`src/rtl/mem_pkg.sv`:
```
//------------------------------------------------------------------------------
// Module  : mem_pkg
// Purpose : Shared definitions for the multicycle memory access unit:
//           controller state encoding, default read latency and the
//           instruction opcode values decoded from IR.
// Revision: 1.0 - initial release
//------------------------------------------------------------------------------
`default_nettype none

package mem_pkg;

  typedef enum logic [2:0] {
    ST_IDLE      = 3'd0,
    ST_READ_WAIT = 3'd1,
    ST_CAPTURE   = 3'd2,
    ST_WRITE     = 3'd3,
    ST_DONE      = 3'd4
  } state_t;

  localparam int READ_LATENCY_DEF = 2;

  localparam logic [5:0] OP_RTYPE = 6'h00;
  localparam logic [5:0] OP_LW    = 6'h23;
  localparam logic [5:0] OP_SW    = 6'h2B;

endpackage

`default_nettype wire

```
`src/rtl/mem_access_unit.sv`:
```
//------------------------------------------------------------------------------
// Module  : mem_access_unit
// Purpose : Single-request memory access sequencer for a multicycle CPU.
//           Accepts one read (into IR or MDR) or one store per request,
//           drives a registered memory address/strobe and pulses Done.
// Ports   : Clock, Reset (sync, active-low)
//           ReqValid/ReqWrite/ReqInstr/IouD - request from controller
//           PC, ALUOut, WrData, MemRdData   - address/data sources
//           ReqReady, Done                  - handshake
//           MemAddr, MemWr, MemWrData       - memory side
//           IR, MDR, OpCode, Funct          - captured read data
//           AlignErr                        - sticky misalignment flag
// Config  : define MEM_ALIGN_CHK_EN to enable word-alignment checking.
// Revision: 1.0 - initial release
//------------------------------------------------------------------------------
`default_nettype none

module mem_access_unit
  import mem_pkg::*;
#(
  parameter int READ_LATENCY = READ_LATENCY_DEF  // legal range 1..7
) (
  input  logic        Clock,
  input  logic        Reset,
  input  logic        ReqValid,
  input  logic        ReqWrite,
  input  logic        ReqInstr,
  input  logic        IouD,
  input  logic [31:0] PC,
  input  logic [31:0] ALUOut,
  input  logic [31:0] WrData,
  input  logic [31:0] MemRdData,
  output logic        ReqReady,
  output logic        Done,
  output logic [31:0] MemAddr,
  output logic        MemWr,
  output logic [31:0] MemWrData,
  output logic [31:0] IR,
  output logic [31:0] MDR,
  output logic [5:0]  OpCode,
  output logic [5:0]  Funct,
  output logic        AlignErr
);

  // Counter preload: the wait state is occupied READ_LATENCY cycles in total.
  localparam logic [2:0] c_CNT_LOAD = 3'(READ_LATENCY - 1);

  state_t      r_state;
  logic [2:0]  r_cnt;
  logic        r_instr;
  logic [31:0] r_addr;
  logic [31:0] r_wdata;
  logic [31:0] r_ir;
  logic [31:0] r_mdr;
  logic        r_wr;
  logic        r_done;

  logic [31:0] w_addr;
  logic        w_misalign;

  assign w_addr = IouD ? ALUOut : PC;

`ifdef MEM_ALIGN_CHK_EN
  logic r_align;
  assign w_misalign = |w_addr[1:0];
  assign AlignErr   = r_align;

  always_ff @(posedge Clock) begin
    if (!Reset) begin
      r_align <= 1'b0;
    end else if (r_state == ST_IDLE && ReqValid && w_misalign) begin
      r_align <= 1'b1;
    end
  end
`else
  assign w_misalign = 1'b0;
  assign AlignErr   = 1'b0;
`endif

  always_ff @(posedge Clock) begin
    if (!Reset) begin
      r_state <= ST_IDLE;
      r_cnt   <= 3'd0;
      r_instr <= 1'b0;
      r_addr  <= 32'd0;
      r_wdata <= 32'd0;
      r_ir    <= 32'd0;
      r_mdr   <= 32'd0;
      r_wr    <= 1'b0;
      r_done  <= 1'b0;
    end else begin
      // Strobes are single-cycle; only the transitions below raise them.
      r_wr   <= 1'b0;
      r_done <= 1'b0;
      case (r_state)
        ST_IDLE: begin
          if (ReqValid) begin
            r_addr  <= w_addr;
            r_instr <= ReqInstr;
            r_wdata <= WrData;
            if (ReqWrite) begin
              // A misaligned store is dropped: no strobe, straight to DONE.
              if (w_misalign) begin
                r_done  <= 1'b1;
                r_state <= ST_DONE;
              end else begin
                r_wr    <= 1'b1;
                r_state <= ST_WRITE;
              end
            end else begin
              r_cnt   <= c_CNT_LOAD;
              r_state <= ST_READ_WAIT;
            end
          end
        end
        ST_READ_WAIT: begin
          if (r_cnt == 3'd0) begin
            r_state <= ST_CAPTURE;
          end else begin
            r_cnt <= r_cnt - 3'd1;
          end
        end
        ST_CAPTURE: begin
          if (r_instr) begin
            r_ir <= MemRdData;
          end else begin
            r_mdr <= MemRdData;
          end
          r_done  <= 1'b1;
          r_state <= ST_DONE;
        end
        ST_WRITE: begin
          r_done  <= 1'b1;
          r_state <= ST_DONE;
        end
        ST_DONE: begin
          r_state <= ST_IDLE;
        end
        default: begin
          r_state <= ST_IDLE;
        end
      endcase
    end
  end

  assign ReqReady  = (r_state == ST_IDLE);
  assign Done      = r_done;
  assign MemAddr   = r_addr;
  assign MemWr     = r_wr;
  assign MemWrData = r_wdata;
  assign IR        = r_ir;
  assign MDR       = r_mdr;
  assign OpCode    = r_ir[31:26];
  assign Funct     = r_ir[5:0];

endmodule

`default_nettype wire

```
`config.mk`:
```
export PLATFORM = asap7
export DESIGN_NAME = mem_access_unit
export DESIGN_NICKNAME = d
export VERILOG_FILES = /design/src/rtl/mem_pkg.sv /design/src/rtl/mem_access_unit.sv
export SDC_FILE = /design/constraint.sdc
export NUM_CORES = 1
export LEC_CHECK = 0
export BUFFER_PORTS_ARGS = -buffer_cell BUFx2_ASAP7_75t_R
export CAP_MARGIN = 30
export CORE_ASPECT_RATIO = 0.7
export CORE_MARGIN = 1
export CORE_UTILIZATION = 35
export CORNER = TC
export DETAILED_ROUTE_END_ITERATION = 12
export PLACE_DENSITY_LB_ADDON = 0.08
export SLEW_MARGIN = 5
export SYNTH_ARGS = -nofsm -noshare
export SYNTH_HDL_FRONTEND = slang
export SYNTH_SLANG_ARGS = --single-unit
```
`constraint.sdc`:
```
# times in ps, capacitances in fF
create_clock -name Clock -period 250 [get_ports Clock]
set_input_delay 0 -clock Clock [delete_from_list [all_inputs] [get_ports Clock]]
set_output_delay 0 -clock Clock [all_outputs]
set_load 0.5 [all_outputs]
```
Word-level counts from Yosys, hierarchy flattened
Cells that the tools add are included.
{"block": "totals", "regBits": 137, "inputBits": 134, "out_inout_bits": 144, "elab_cells": 39}
{"block": "op_classes", "add_sub_neg": 1, "eq_ne": 7, "mux": 11, "n_bitwise": 1, "n_reduce_logical": 10}
{"op": "$mux 32", "n": 1}
{"op": "$mux 3", "n": 5}
{"op": "$pmux 3 s3", "n": 1}
{"op": "$ne 2x2->1 const B", "n": 4}
{"op": "$reduce_and 2->1", "n": 4}
{"op": "$eq 3x2->1 const B", "n": 2}
{"op": "$logic_not 3->1", "n": 2}
{"op": "$pmux 3 s2", "n": 1}
{"op": "$reduce_and 4->1", "n": 1}
{"op": "$eq 3x1->1 const B", "n": 1}
{"op": "$reduce_and 3->1", "n": 1}
{"op": "$sub 3x1->3 const B", "n": 1}
{"op": "$mux 1", "n": 2}
{"op": "$mux 2", "n": 1}
{"op": "$reduce_bool 2->1", "n": 1}
{"op": "$reduce_or 2->1", "n": 1}
{"op": "$not 1->1", "n": 1}

Depth between registers and ports, before layout
Gate-level depths: netlist of the first run.
{"block": "depth", "word_depth": 3, "depth_mapped": 6, "mapped_depth_nobuf": 3}

Least setup slack after synthesis of the first run
OpenSTA, ideal clock, no wires.
{"block": "synth_timing", "path_kind": "reg-to-reg", "start": "register r_state[0]", "end": "register r_cnt[0]", "setup_time_ps": 20.1, "t_arrival_ps": 194.0, "required_time_ps": 229.9, "slack_ps": 35.9, "stages_incl_launch_ff": 6, "n_path_buf": 2, "synth_period_minus_slack_ps": 214.1, "cell_sequence": "DFFHQNx1 > BUFx6f > AND4x2 > BUFx3 > AO32x1 > OA211x2"}
{"block": "synth_via", "elab_chain_cells": 3, "elab_cells_between_ends": 8, "classes_between": "eq/ne (4); mux (1); reduce/logical (3)"}
{"element": "start, declared", "line": "mem_access_unit.sv:48", "rtl": "state_t r_state;"}
{"element": "start signal, assigned", "line": "mem_access_unit.sv:82", "rtl": "r_state <= ST_IDLE;"}
{"element": "start signal, assigned", "line": "mem_access_unit.sv:105", "rtl": "r_state <= ST_DONE;"}
{"element": "start signal, assigned", "line": "mem_access_unit.sv:108", "rtl": "r_state <= ST_WRITE;"}
{"element": "$eq 3x1->1 or $logic_not 3->1 (tied branches)", "line": "mem_access_unit.sv:95", "rtl": "case (r_state)"}
{"element": "$ne 2x2->1 (no source line) or $reduce_bool 2->1 (tied branches)"}
{"element": "$reduce_and 4->1 (no source line)"}
{"element": "end signal, assigned", "line": "mem_access_unit.sv:111", "rtl": "r_cnt <= c_CNT_LOAD;"}
{"element": "end signal, assigned", "line": "mem_access_unit.sv:120", "rtl": "r_cnt <= r_cnt - 3'd1;"}
{"element": "end, declared", "line": "mem_access_unit.sv:49", "rtl": "logic [2:0] r_cnt;"}
Parallel ways exist; a longest one is shown, timed or not.
A chain may end at the register's enable or synchronous reset.

Final worst setup path of the first run
{"block": "layout_timing", "start": "register r_state[1]", "end": "register r_ir[2] (netlist: IR[2])"}
{"block": "layout_via", "elab_chain_cells": 2}
{"element": "$eq 3x2->1", "line": "mem_access_unit.sv:95"}
{"element": "$reduce_and 2->1 (no source line)"}
{"element": "end signal, assigned", "line": "mem_access_unit.sv:125", "rtl": "r_ir <= MemRdData;"}
{"element": "end, declared", "line": "mem_access_unit.sv:53", "rtl": "logic [31:0] r_ir;"}
No other way between the ends.

==> impl_metrics.json, run 1 <==
{
  "synthFlopType": "DFFHQNx1",
  "wl_um": 2753,
  "root_buffer": "BUFx4",
  "io_buffers": 276,
  "grt_max_degree": 66,
  "worstMarginPinSlew_ps": 199.9,
  "synth_area_um2": 89.59,
  "synth_async_sr_flop_share_pct": 0,
  "final_antenna_net_count": 0,
  "cts_setup_buffers": 0,
  "stdcell_area_um2": 146.6,
  "worstHoldPathType": "input port to flip-flop",
  "hpwl_um": 1700,
  "powerDensity_nw_per_um2": 12670,
  "areaGrowthSynthToFinish_pct": 63.58,
  "ys_seq_area_share_pct": 44.59,
  "die_h_um": 15.39,
  "cts_tree": "done",
  "postSynthAreaPerCell_um2": 0.1278,
  "drive_gt1_share_pct": 67.64,
  "fin_crit_sh_pct": 99.71,
  "yosysTopAreaCell": "DFFHQNx1",
  "cp.required_ps": 326,
  "fmax_mhz": 4012,
  "coreArea_um2": 252.2,
  "critPathSlowestCell": "DFFHQNx2",
  "synth_warnings": 1,
  "critical_path_class": "flip-flop to flip-flop",
  "clkLatencyLatePin_ps": 83,
  "cp-end-kind": "flip-flop",
  "route.m4.wl_um": 269,
  "p_leak_nw": 137.5,
  "drv_slew": 0,
  "cts_made_buffers": 17,
  "syn_nets": 835,
  "worst_hold_slack_ps": 4.072,
  "fin_crit_ps": 249.3,
  "wl_m3_um": 1270,
  "ir_worst_vdd_mv": 5.288,
  "place_area_um2": 108.9,
  "track_usage_pct": 9.261,
  "vias": 9428,
  "finalNonFillerCells": 1498,
  "yosys-top-cells-count": "169 x INVx1, 137 x DFFHQNx1, 131 x OA211x2",
  "grt_pass1_vias": 8142,
  "finClkSkew_ps": 4.282,
  "dr.pass1.iters": 4,
  "viasPerCell": 6.294,
  "finalSetupViolations": 0,
  "slew_headroom_pct": 37.52,
  "place_congestion": 0.5536,
  "yosysTopAreaCellShare_pct": 44.59,
  "maxCapViolCount": 0,
  "clockBufferDepth": 2,
  "crit_arrival_ps": 325,
  "critical_path.top_delay_family": "flip-flops",
  "status": "complete, no violations",
  "crit_chain": "BUFx6f -> OR4x1 -> BUFx2 -> OA211x2",
  "fp-row-count": 49,
  "yosysMostFrequentCell": "INVx1",
  "ys_ff_latch": 137,
  "fin_ws_ps": 0.7220,
  "h-tree-depth": 4,
  "cpPeakStageDelay_ps": 70,
  "drcViolationCount": 0,
  "clk_pin_slew_ps": 14,
  "hold_violations": 0,
  "die_area_um2": 325.0,
  "worstPathMaxFanout": 65,
  "drtIter0Drc": 198,
  "path_buf_inv": 2,
  "antenna_cells": 0,
  "ios": 278,
  "synth.distinct_cells": 25,
  "worst_setup_path_start_kind": "flip-flop",
  "place_inst": 1020,
  "dpl_worst_slack_ps": 24.24,
  "fin_nets": 1523,
  "gr-total-overflow": 0,
  "syn_inst": 701,
  "avgRoutedWirePerCell_um": 1.838,
  "synth_area_leaders": "DFFHQNx1 45%, OA211x2 17%, INVx1 8.3%",
  "cts.sinks": 137,
  "finalPower_mw": 1.857,
  "start_util_pct": 35.53,
  "grt_pass1_wl_um": 3898,
  "wl_m2_um": 1082,
  "die_w_um": 21.12,
  "fill_cells": 1280
}
metal layers:
layer	up-vias	part of all wire [%]	GRT usage, %
M3	632	46	17.09
M1	3728	-	-
M2	4897	39	20.78
M4	171	9.8	4.669
M6	0	0	0
M7	-	0	0
M5	0	4.7	2.824
what timing repair did:
item / 4_1_cts / 5_1_grt
endpoints found under the setup margin: 0 / 1
hold buffers: 212 / 236
resized for setup: 0 / 2
endpoints found under the hold margin: 135 / 127
tightest hold or removal path, delay by kind of cell:
family	cells	cell delay [ps]
simple gates	1	15
compound gates	1	22
buf+inv	3	48
through the flow:
step	TNS (ps)	utilization, %
after floorplan	0	-
after global placement	0	43.17
after detailed placement	0	43.17
after CTS	0	51.25
after global routing	-0.6978	58.11
final	0	58.11
sequential cells by signal, indices dropped and copies added (netlist names):
signal,count
IR,32
MDR,32
MemAddr,32
MemWrData,32
r_cnt,3
r_state,3
Done,1
MemWr,1
r_instr,1
final timing paths:
kind / startpoint / end / slack (ps) / cells after the start
max: r_state[1]$_SDFFE_PN0P_ / IR[2]$_SDFFE_PN0P_ / 0.7 / 4
min: MemRdData[3] / IR[3]$_SDFFE_PN0P_ / 4 / 5
max reg2reg: r_state[1]$_SDFFE_PN0P_ / IR[2]$_SDFFE_PN0P_ / 0.7 / 4
min reg2reg: MemAddr[21]$_SDFFE_PN0P_ / MemAddr[21]$_SDFFE_PN0P_ / 58 / 1
layout by cell type, fill, tap and decap left out, types with 2 or more instances in the layout:
| cell type | synthesis | routed |
|---|---|---|
| AND3x1 | 3 | 3 |
| AND4x1 | 4 | 4 |
| AND5x1 | 2 | 2 |
| AO21x1 | 2 | 2 |
| AOI211x1 | 32 | 32 |
| BUFx10 | 0 | 20 |
| BUFx2 | 62 | 727 |
| BUFx3 | 6 | 10 |
| BUFx6f | 8 | 10 |
| DFFHQNx1 | 137 | 136 |
| INVx1 | 169 | 168 |
| INVx2 | 1 | 2 |
| INVx3 | 0 | 4 |
| NAND2x1 | 34 | 34 |
| NAND2x2 | 2 | 2 |
| NAND3x1 | 2 | 2 |
| OA211x2 | 131 | 131 |
| OR2x2 | 33 | 33 |
| OR4x1 | 65 | 65 |
power by group:
group	total, mW	leakage [nW]	switching [mW]	internal [mW]
logic	0.474	99.8	0.199	0.274
registers	0.755	30.7	0.0229	0.732
clock network	0.628	7.03	0.255	0.373
total	1.86	137	0.478	1.38
kinds of logic after synthesis:
group                  share of synthesized area [%]
other                                        0.04882
AOI/OAI and AO/OA                              23.92
DFF                                            44.59
buffers and inverters                          15.25
and+or+nand+nor                                16.19
cell type report:
type	count	area [um^2]	area share, %
Sequential cell	137	39.96	27.27
Timing Repair Buffer	745	55.37	37.78
Inverter	170	7.465	5.094
Multi-Input combinational cell	317	35.94	24.52
Clock inverter	5	0.3937	0.2686
Tie cell	1	0.04374	0.02984
Clock buffer	25	4.520	3.084
Tap cell	98	2.858	1.950
Note: power is estimated with default switching activity, not from simulation.
==> run 2, diff against run 1 <==
--- a/config.mk
+++ b/config.mk
@@ -13,6 +13,7 @@
 export CORNER = TC
 export DETAILED_ROUTE_END_ITERATION = 12
 export PLACE_DENSITY_LB_ADDON = 0.08
+export SKIP_LAST_GASP = 1
 export SLEW_MARGIN = 5
 export SYNTH_ARGS = -nofsm -noshare
 export SYNTH_HDL_FRONTEND = slang
==> constraint.sdc (replaced) <==
# times in ps, capacitances in fF
create_clock -name Clock -period 300 [get_ports Clock]
set_input_delay 0 -clock Clock [delete_from_list [all_inputs] [get_ports Clock]]
set_output_delay 0 -clock Clock [all_outputs]
set_load 0.5 [all_outputs]
==> run 2 against run 1 <==
Against the previous run: routed wire length decreased by 0.58%; count of clock-buffer cells in the layout up 1; via count is 1.3% lower; largest cell class unchanged.
==> impl_metrics.json, run 2 (synthesized netlist as in run 1, its figures left out) <==
{
  "status": "complete, no violations",
  "die_area_um2": 325.0,
  "powerDensity_nw_per_um2": 10480,
  "gr-total-overflow": 0,
  "critical_path_class": "flip-flop to flip-flop",
  "final_antenna_net_count": 0,
  "h-tree-depth": 4,
  "wl_m2_um": 1027,
  "hpwl_um": 1666,
  "grt_pass1_wl_um": 3905,
  "place_congestion": 0.5599,
  "drtIter0Drc": 156,
  "hold_violations": 0,
  "cts_tree": "done",
  "cp-end-kind": "flip-flop",
  "worstMarginPinSlew_ps": 284.5,
  "clk_pin_slew_ps": 14,
  "drcViolationCount": 0,
  "grt_max_degree": 107,
  "avgRoutedWirePerCell_um": 1.820,
  "drive_gt1_share_pct": 67.92,
  "ir_worst_vdd_mv": 4.425,
  "fin_crit_ps": 286.2,
  "die_h_um": 15.39,
  "rsz0062_at_grt": "false",
  "crit_arrival_ps": 356,
  "vias": 9303,
  "die_w_um": 21.12,
  "antenna_cells": 0,
  "worst_setup_path_start_kind": "flip-flop",
  "final_common_cell": "BUFx2",
  "finalPower_mw": 1.537,
  "busiest_layer": "M2",
  "grt_use_m2_pct": 20.26,
  "wl_m3_um": 1269,
  "start_util_pct": 35.53,
  "p_leak_nw": 137.5,
  "finalSetupViolations": 0,
  "cp.required_ps": 370,
  "fp-row-count": 49,
  "root_buffer": "BUFx4",
  "cts.sinks": 137,
  "fin_crit_sh_pct": 95.39,
  "cts_made_buffers": 17,
  "wl_um": 2737,
  "drv_slew": 0,
  "clockBufferDepth": 2,
  "areaGrowthSynthToFinish_pct": 63.66,
  "final_cell_mix": "740 x BUFx2, 168 x INVx1, 134 x DFFHQNx1",
  "viasPerCell": 6.186,
  "io_buffers": 276,
  "grt_use_m4_pct": 5.235,
  "finClkSkew_ps": 4.216,
  "fin_nets": 1532,
  "cts_setup_buffers": 0,
  "clkLatencyLatePin_ps": 83,
  "worstHoldPathType": "input port to flip-flop",
  "route.m4.wl_um": 310,
  "worstPathMaxFanout": 44,
  "timing.setup.tns_ps": 0,
  "maxCapViolCount": 0,
  "use_m3_pct": 17.02,
  "ios": 278,
  "slew_headroom_pct": 11.09,
  "track_usage_pct": 9.326,
  "coreArea_um2": 252.2,
  "dr.pass1.iters": 3,
  "fmax_mhz": 3494,
  "grt_pass1_vias": 8206
}
## run 2: cell count changes in the layout (fill, tap and decap cells not counted)
cell | before | now
DFFHQNx2 | 1 | 3
DFFHQNx1 | 136 | 134
BUFx12f | 1 | 0
BUFx4f | 1 | 2
BUFx6f | 10 | 7
BUFx2 | 727 | 740
INVx3 | 4 | 1
INVx5 | 1 | 0
## run 2: worst paths after layout
path	startpoint	end	slack, ps	cells past startpoint
hold / removal	MemRdData[7]	IR[7]$_SDFFE_PN0P_	4	5
setup reg to reg	r_state[2]$_SDFFE_PN0P_	MemAddr[15]$_SDFFE_PN0P_	14	6
hold reg to reg	MemAddr[5]$_SDFFE_PN0P_	MemAddr[5]$_SDFFE_PN0P_	58	1
setup / recovery	r_state[2]$_SDFFE_PN0P_	MemAddr[15]$_SDFFE_PN0P_	14	6
## run 2: what timing repair did
item,4_1_cts,5_1_grt
hold buffers,211,250
resized for setup,0,2
setup endpoints to repair,0,1
endpoints found under the hold margin,135,128
## run 2: cell type report
type	count	area, um^2
clock inverters	1	0.07290
tie cells	1	0.04374
fillers	1269	105.6
multi-input cells	317	35.94
inverters	170	7.465
well taps	98	2.858
repair buffers	754	55.62
flip-flops and latches	137	39.99
clock buffers	26	4.636
## run 2: worst max-delay path, cell delays in order (launching register included)
cell	delay, ps
DFFHQNx2	80
AND4x2	30
BUFx3	42
OA211x2	59
BUFx2	21
AOI211x1	13
BUFx2	22
## run 2: stage by stage
stage	cells	area (um^2)	hold slack, ps	utilization [%]	worst slack [ps]
finish	1504	146.6	3.554	58.14	13.83
global route	1504	146.6	0.03046	58.14	3.611
CTS	1254	128.4	-44.63	50.90	7.893
detailed placement	1016	108.3	23.37	42.94	29.84
global placement	1016	108.3	23.42	42.94	33.53
floorplan	701	89.59	1.852	-	85.88
## run 2: power breakdown
part / leakage [nW] / total, mW / internal, mW / switching [mW]
sequential: 30.8 / 0.631 / 0.611 / 0.0204
clock: 6.81 / 0.515 / 0.311 / 0.204
combinational: 99.9 / 0.391 / 0.227 / 0.164
total: 138 / 1.54 / 1.15 / 0.388
## run 2: metal layers
layer | share of wire [%] | up-vias
M7 | 0 | -
M6 | 0 | 0
M5 | 4.7 | 2
M4 | 11 | 175
M3 | 46 | 624
M2 | 38 | 4759
M1 | - | 3743
==> run 3, diff against run 2 <==
--- a/config.mk
+++ b/config.mk
@@ -6,11 +6,11 @@
 export NUM_CORES = 1
 export LEC_CHECK = 0
 export BUFFER_PORTS_ARGS = -buffer_cell BUFx2_ASAP7_75t_R
-export CAP_MARGIN = 30
+export CAP_MARGIN = 20
 export CORE_ASPECT_RATIO = 0.7
-export CORE_MARGIN = 1
 export CORE_UTILIZATION = 35
 export CORNER = TC
+export CTS_BUF_LIST = BUFx4_ASAP7_75t_R BUFx8_ASAP7_75t_R
 export DETAILED_ROUTE_END_ITERATION = 12
 export PLACE_DENSITY_LB_ADDON = 0.08
 export SKIP_LAST_GASP = 1
==> run 3 against run 2 <==
Against the previous run: combinational power hardly changed; register-to-register slack got worse by 12 ps; critical path type unchanged; sequential share of layout area up 1.2 points; utilization shrank 2.5 points; critical endpoint is now MemAddr[30]$_SDFFE_PN0P_; clock power is 18% lower; largest power group unchanged; non-clock buffer count shrank 75.
==> impl_metrics.json, run 3 (synthesized netlist as in run 1, its figures left out) <==
{
  "status": "complete, no violations",
  "ios": 278,
  "cp-end-kind": "flip-flop",
  "drive_gt1_share_pct": 66.12,
  "path_common_cell": "BUFx2",
  "coreArea_um2": 252.2,
  "final_common_cell": "BUFx2",
  "critPathCapture": "MemAddr[30]$_SDFFE_PN0P_",
  "viasPerCell": 6.288,
  "critical_path_class": "flip-flop to flip-flop",
  "crit_chain": "AND4x2 -> BUFx3 -> OA211x2 -> BUFx2 -> AOI211x1 -> BUFx2",
  "grt_max_degree": 107,
  "sw_frac_of_total_pct": 26.12,
  "die_area_um2": 325.0,
  "cts_tree": "done",
  "hold_violations": 0,
  "grt_pass1_wl_um": 3914,
  "die_w_um": 21.12,
  "power_frac_seq_pct": 43.7,
  "p_int_mw": 1.064,
  "io_buffers": 276,
  "cpPeakStageDelay_ps": 78,
  "hpwl_um": 1666,
  "worstHoldPathType": "input port to flip-flop",
  "fp-row-count": 49,
  "clockBufferDepth": 2,
  "p_sw_uw": 376.2,
  "cts.sinks": 137,
  "reg2reg_to": "MemAddr[30]$_SDFFE_PN0P_",
  "place_area_um2": 108.3,
  "finalPower_mw": 1.440,
  "start_util_pct": 35.53,
  "worstPathMaxFanout": 44,
  "vias": 8986,
  "r2r_slack_ps": 2,
  "ir_worst_vdd_mv": 3.356,
  "powerDensity_nw_per_um2": 10260,
  "cp.required_ps": 365,
  "pwr-share-comb_pct": 27.0,
  "startpoint": "r_state[2]$_SDFFE_PN0P_",
  "fill_cells": 1327,
  "place_congestion": 0.5599,
  "fmax_mhz": 3351,
  "drtIter0Drc": 131,
  "crit_arrival_ps": 363,
  "worstMarginPinSlew_ps": 213.4,
  "fin_nets": 1457,
  "die_h_um": 15.39,
  "track_usage_pct": 9.355,
  "dr.pass1.iters": 4,
  "drcViolationCount": 0,
  "p_leak_nw": 130.4,
  "antenna_cells": 0,
  "clk_pin_slew_ps": 16,
  "wl_um": 2656,
  "fin_crit_sh_pct": 99.47,
  "final_cell_mix": "658 x BUFx2, 168 x INVx1, 134 x DFFHQNx1",
  "stdcell_area_um2": 140.4,
  "fin_crit_ps": 298.4,
  "power_frac_clock_pct": 29.3,
  "clkLatencyLatePin_ps": 77,
  "rr_startpoint": "r_state[2]$_SDFFE_PN0P_",
  "slew_headroom_pct": 33.31,
  "gr-total-overflow": 0,
  "root_buffer": "BUFx4",
  "avgRoutedWirePerCell_um": 1.859,
  "drv_slew": 0,
  "worstRegToRegCells": 6,
  "finClkSkew_ps": 3.706,
  "timing.setup.tns_ps": 0,
  "critPathSlowestCell": "DFFHQNx2",
  "worst_setup_path_start_kind": "flip-flop",
  "areaGrowthSynthToFinish_pct": 56.75,
  "cts_made_buffers": 17,
  "finalSetupViolations": 0,
  "final_antenna_net_count": 0,
  "maxCapViolCount": 0,
  "h-tree-depth": 4,
  "grt_pass1_vias": 8193
}
[run 3: changes by cell type in the layout (fill, tap and decap cells not counted)]
cell,change
BUFx6f,+1
BUFx8,+18
INVx2,+4
BUFx10,-20
BUFx4,+3
BUFx4f,-2
BUFx3,+3
BUFx2,-82
[run 3: power groups by stage]
stage          Combinational [mW]  Sequential, mW  Clock [mW]
6_report                    0.389           0.629       0.422
5_1_grt                     0.410           0.631       0.444
2_1_floorplan               0.194           0.643           0
3_3_place_gp                0.282           0.647           0
4_1_cts                     0.344           0.630       0.428
3_5_place_dp                0.283           0.647           0
[run 3: worst min path at each step]
| stage | from | end | slack, ps | cells after the start |
|---|---|---|---|---|
| 6_report | WrData[11] | MemWrData[11]$_SDFFE_PN0P_ | 5 | 5 |
| 3_5_place_dp | ReqWrite | MemWr$_SDFF_PN0_ | 23 | 2 |
| 3_3_place_gp | ReqWrite | MemWr$_SDFF_PN0_ | 23 | 2 |
| 2_1_floorplan | ReqWrite | MemWr$_SDFF_PN0_ | 2 | 1 |
| 4_1_cts | PC[28] | MemAddr[28]$_SDFFE_PN0P_ | -38 | 4 |
| 5_1_grt | WrData[29] | MemWrData[29]$_SDFFE_PN0P_ | 0.1 | 5 |
[run 3: area by class of cell]
type	count	area (um^2)	area share (%)
Timing Repair Buffer	679	50.27	35.80
Sequential cell	137	39.99	28.48
Multi-Input combinational cell	317	35.94	25.59
Inverter	170	7.465	5.316
Clock buffer	22	3.558	2.533
Tap cell	98	2.858	2.035
Clock inverter	5	0.3062	0.2180
Tie cell	1	0.04374	0.03115
[run 3: timing repair]
item,4_1_cts,5_1_grt
hold buffers,210,172
resized for setup,0,2
hold endpoints to repair,135,113
setup buffers,0,4
setup endpoints to repair,0,20
[run 3: through the flow]
step / instances / hold slack (ps) / util [%] / setup WS, ps
2_1_floorplan: 701 / 1.852 / - / 85.88
3_3_place_gp: 1016 / 23.42 / 42.94 / 33.53
3_5_place_dp: 1016 / 23.37 / 42.94 / 29.84
4_1_cts: 1253 / -37.91 / 50.54 / 4.822
5_1_grt: 1429 / 0.1450 / 55.69 / -1.326
6_report: 1429 / 4.684 / 55.69 / 1.595
[run 3: metal layers]
layer | part of all wire (%) | global-route usage [%] | vias to the layer above | wire, um
M3 | 46 | 17.11 | 565 | 1212
M7 | 0 | 0 | - | 0
M1 | - | - | 3593 | -
M6 | 0 | 0 | 0 | 0
M4 | 11 | 5.318 | 168 | 289
M2 | 38 | 20.27 | 4660 | 1019
M5 | 5.0 | 3.263 | 0 | 134
[run 3: worst max-delay path, delay by kind of cell (launching register included)]
family / cells / cell delay [ps]
and+or+nand+nor: 1 / 29
buffers and inverters: 3 / 86
DFF: 1 / 78
AOI/OAI and AO/OA: 2 / 75
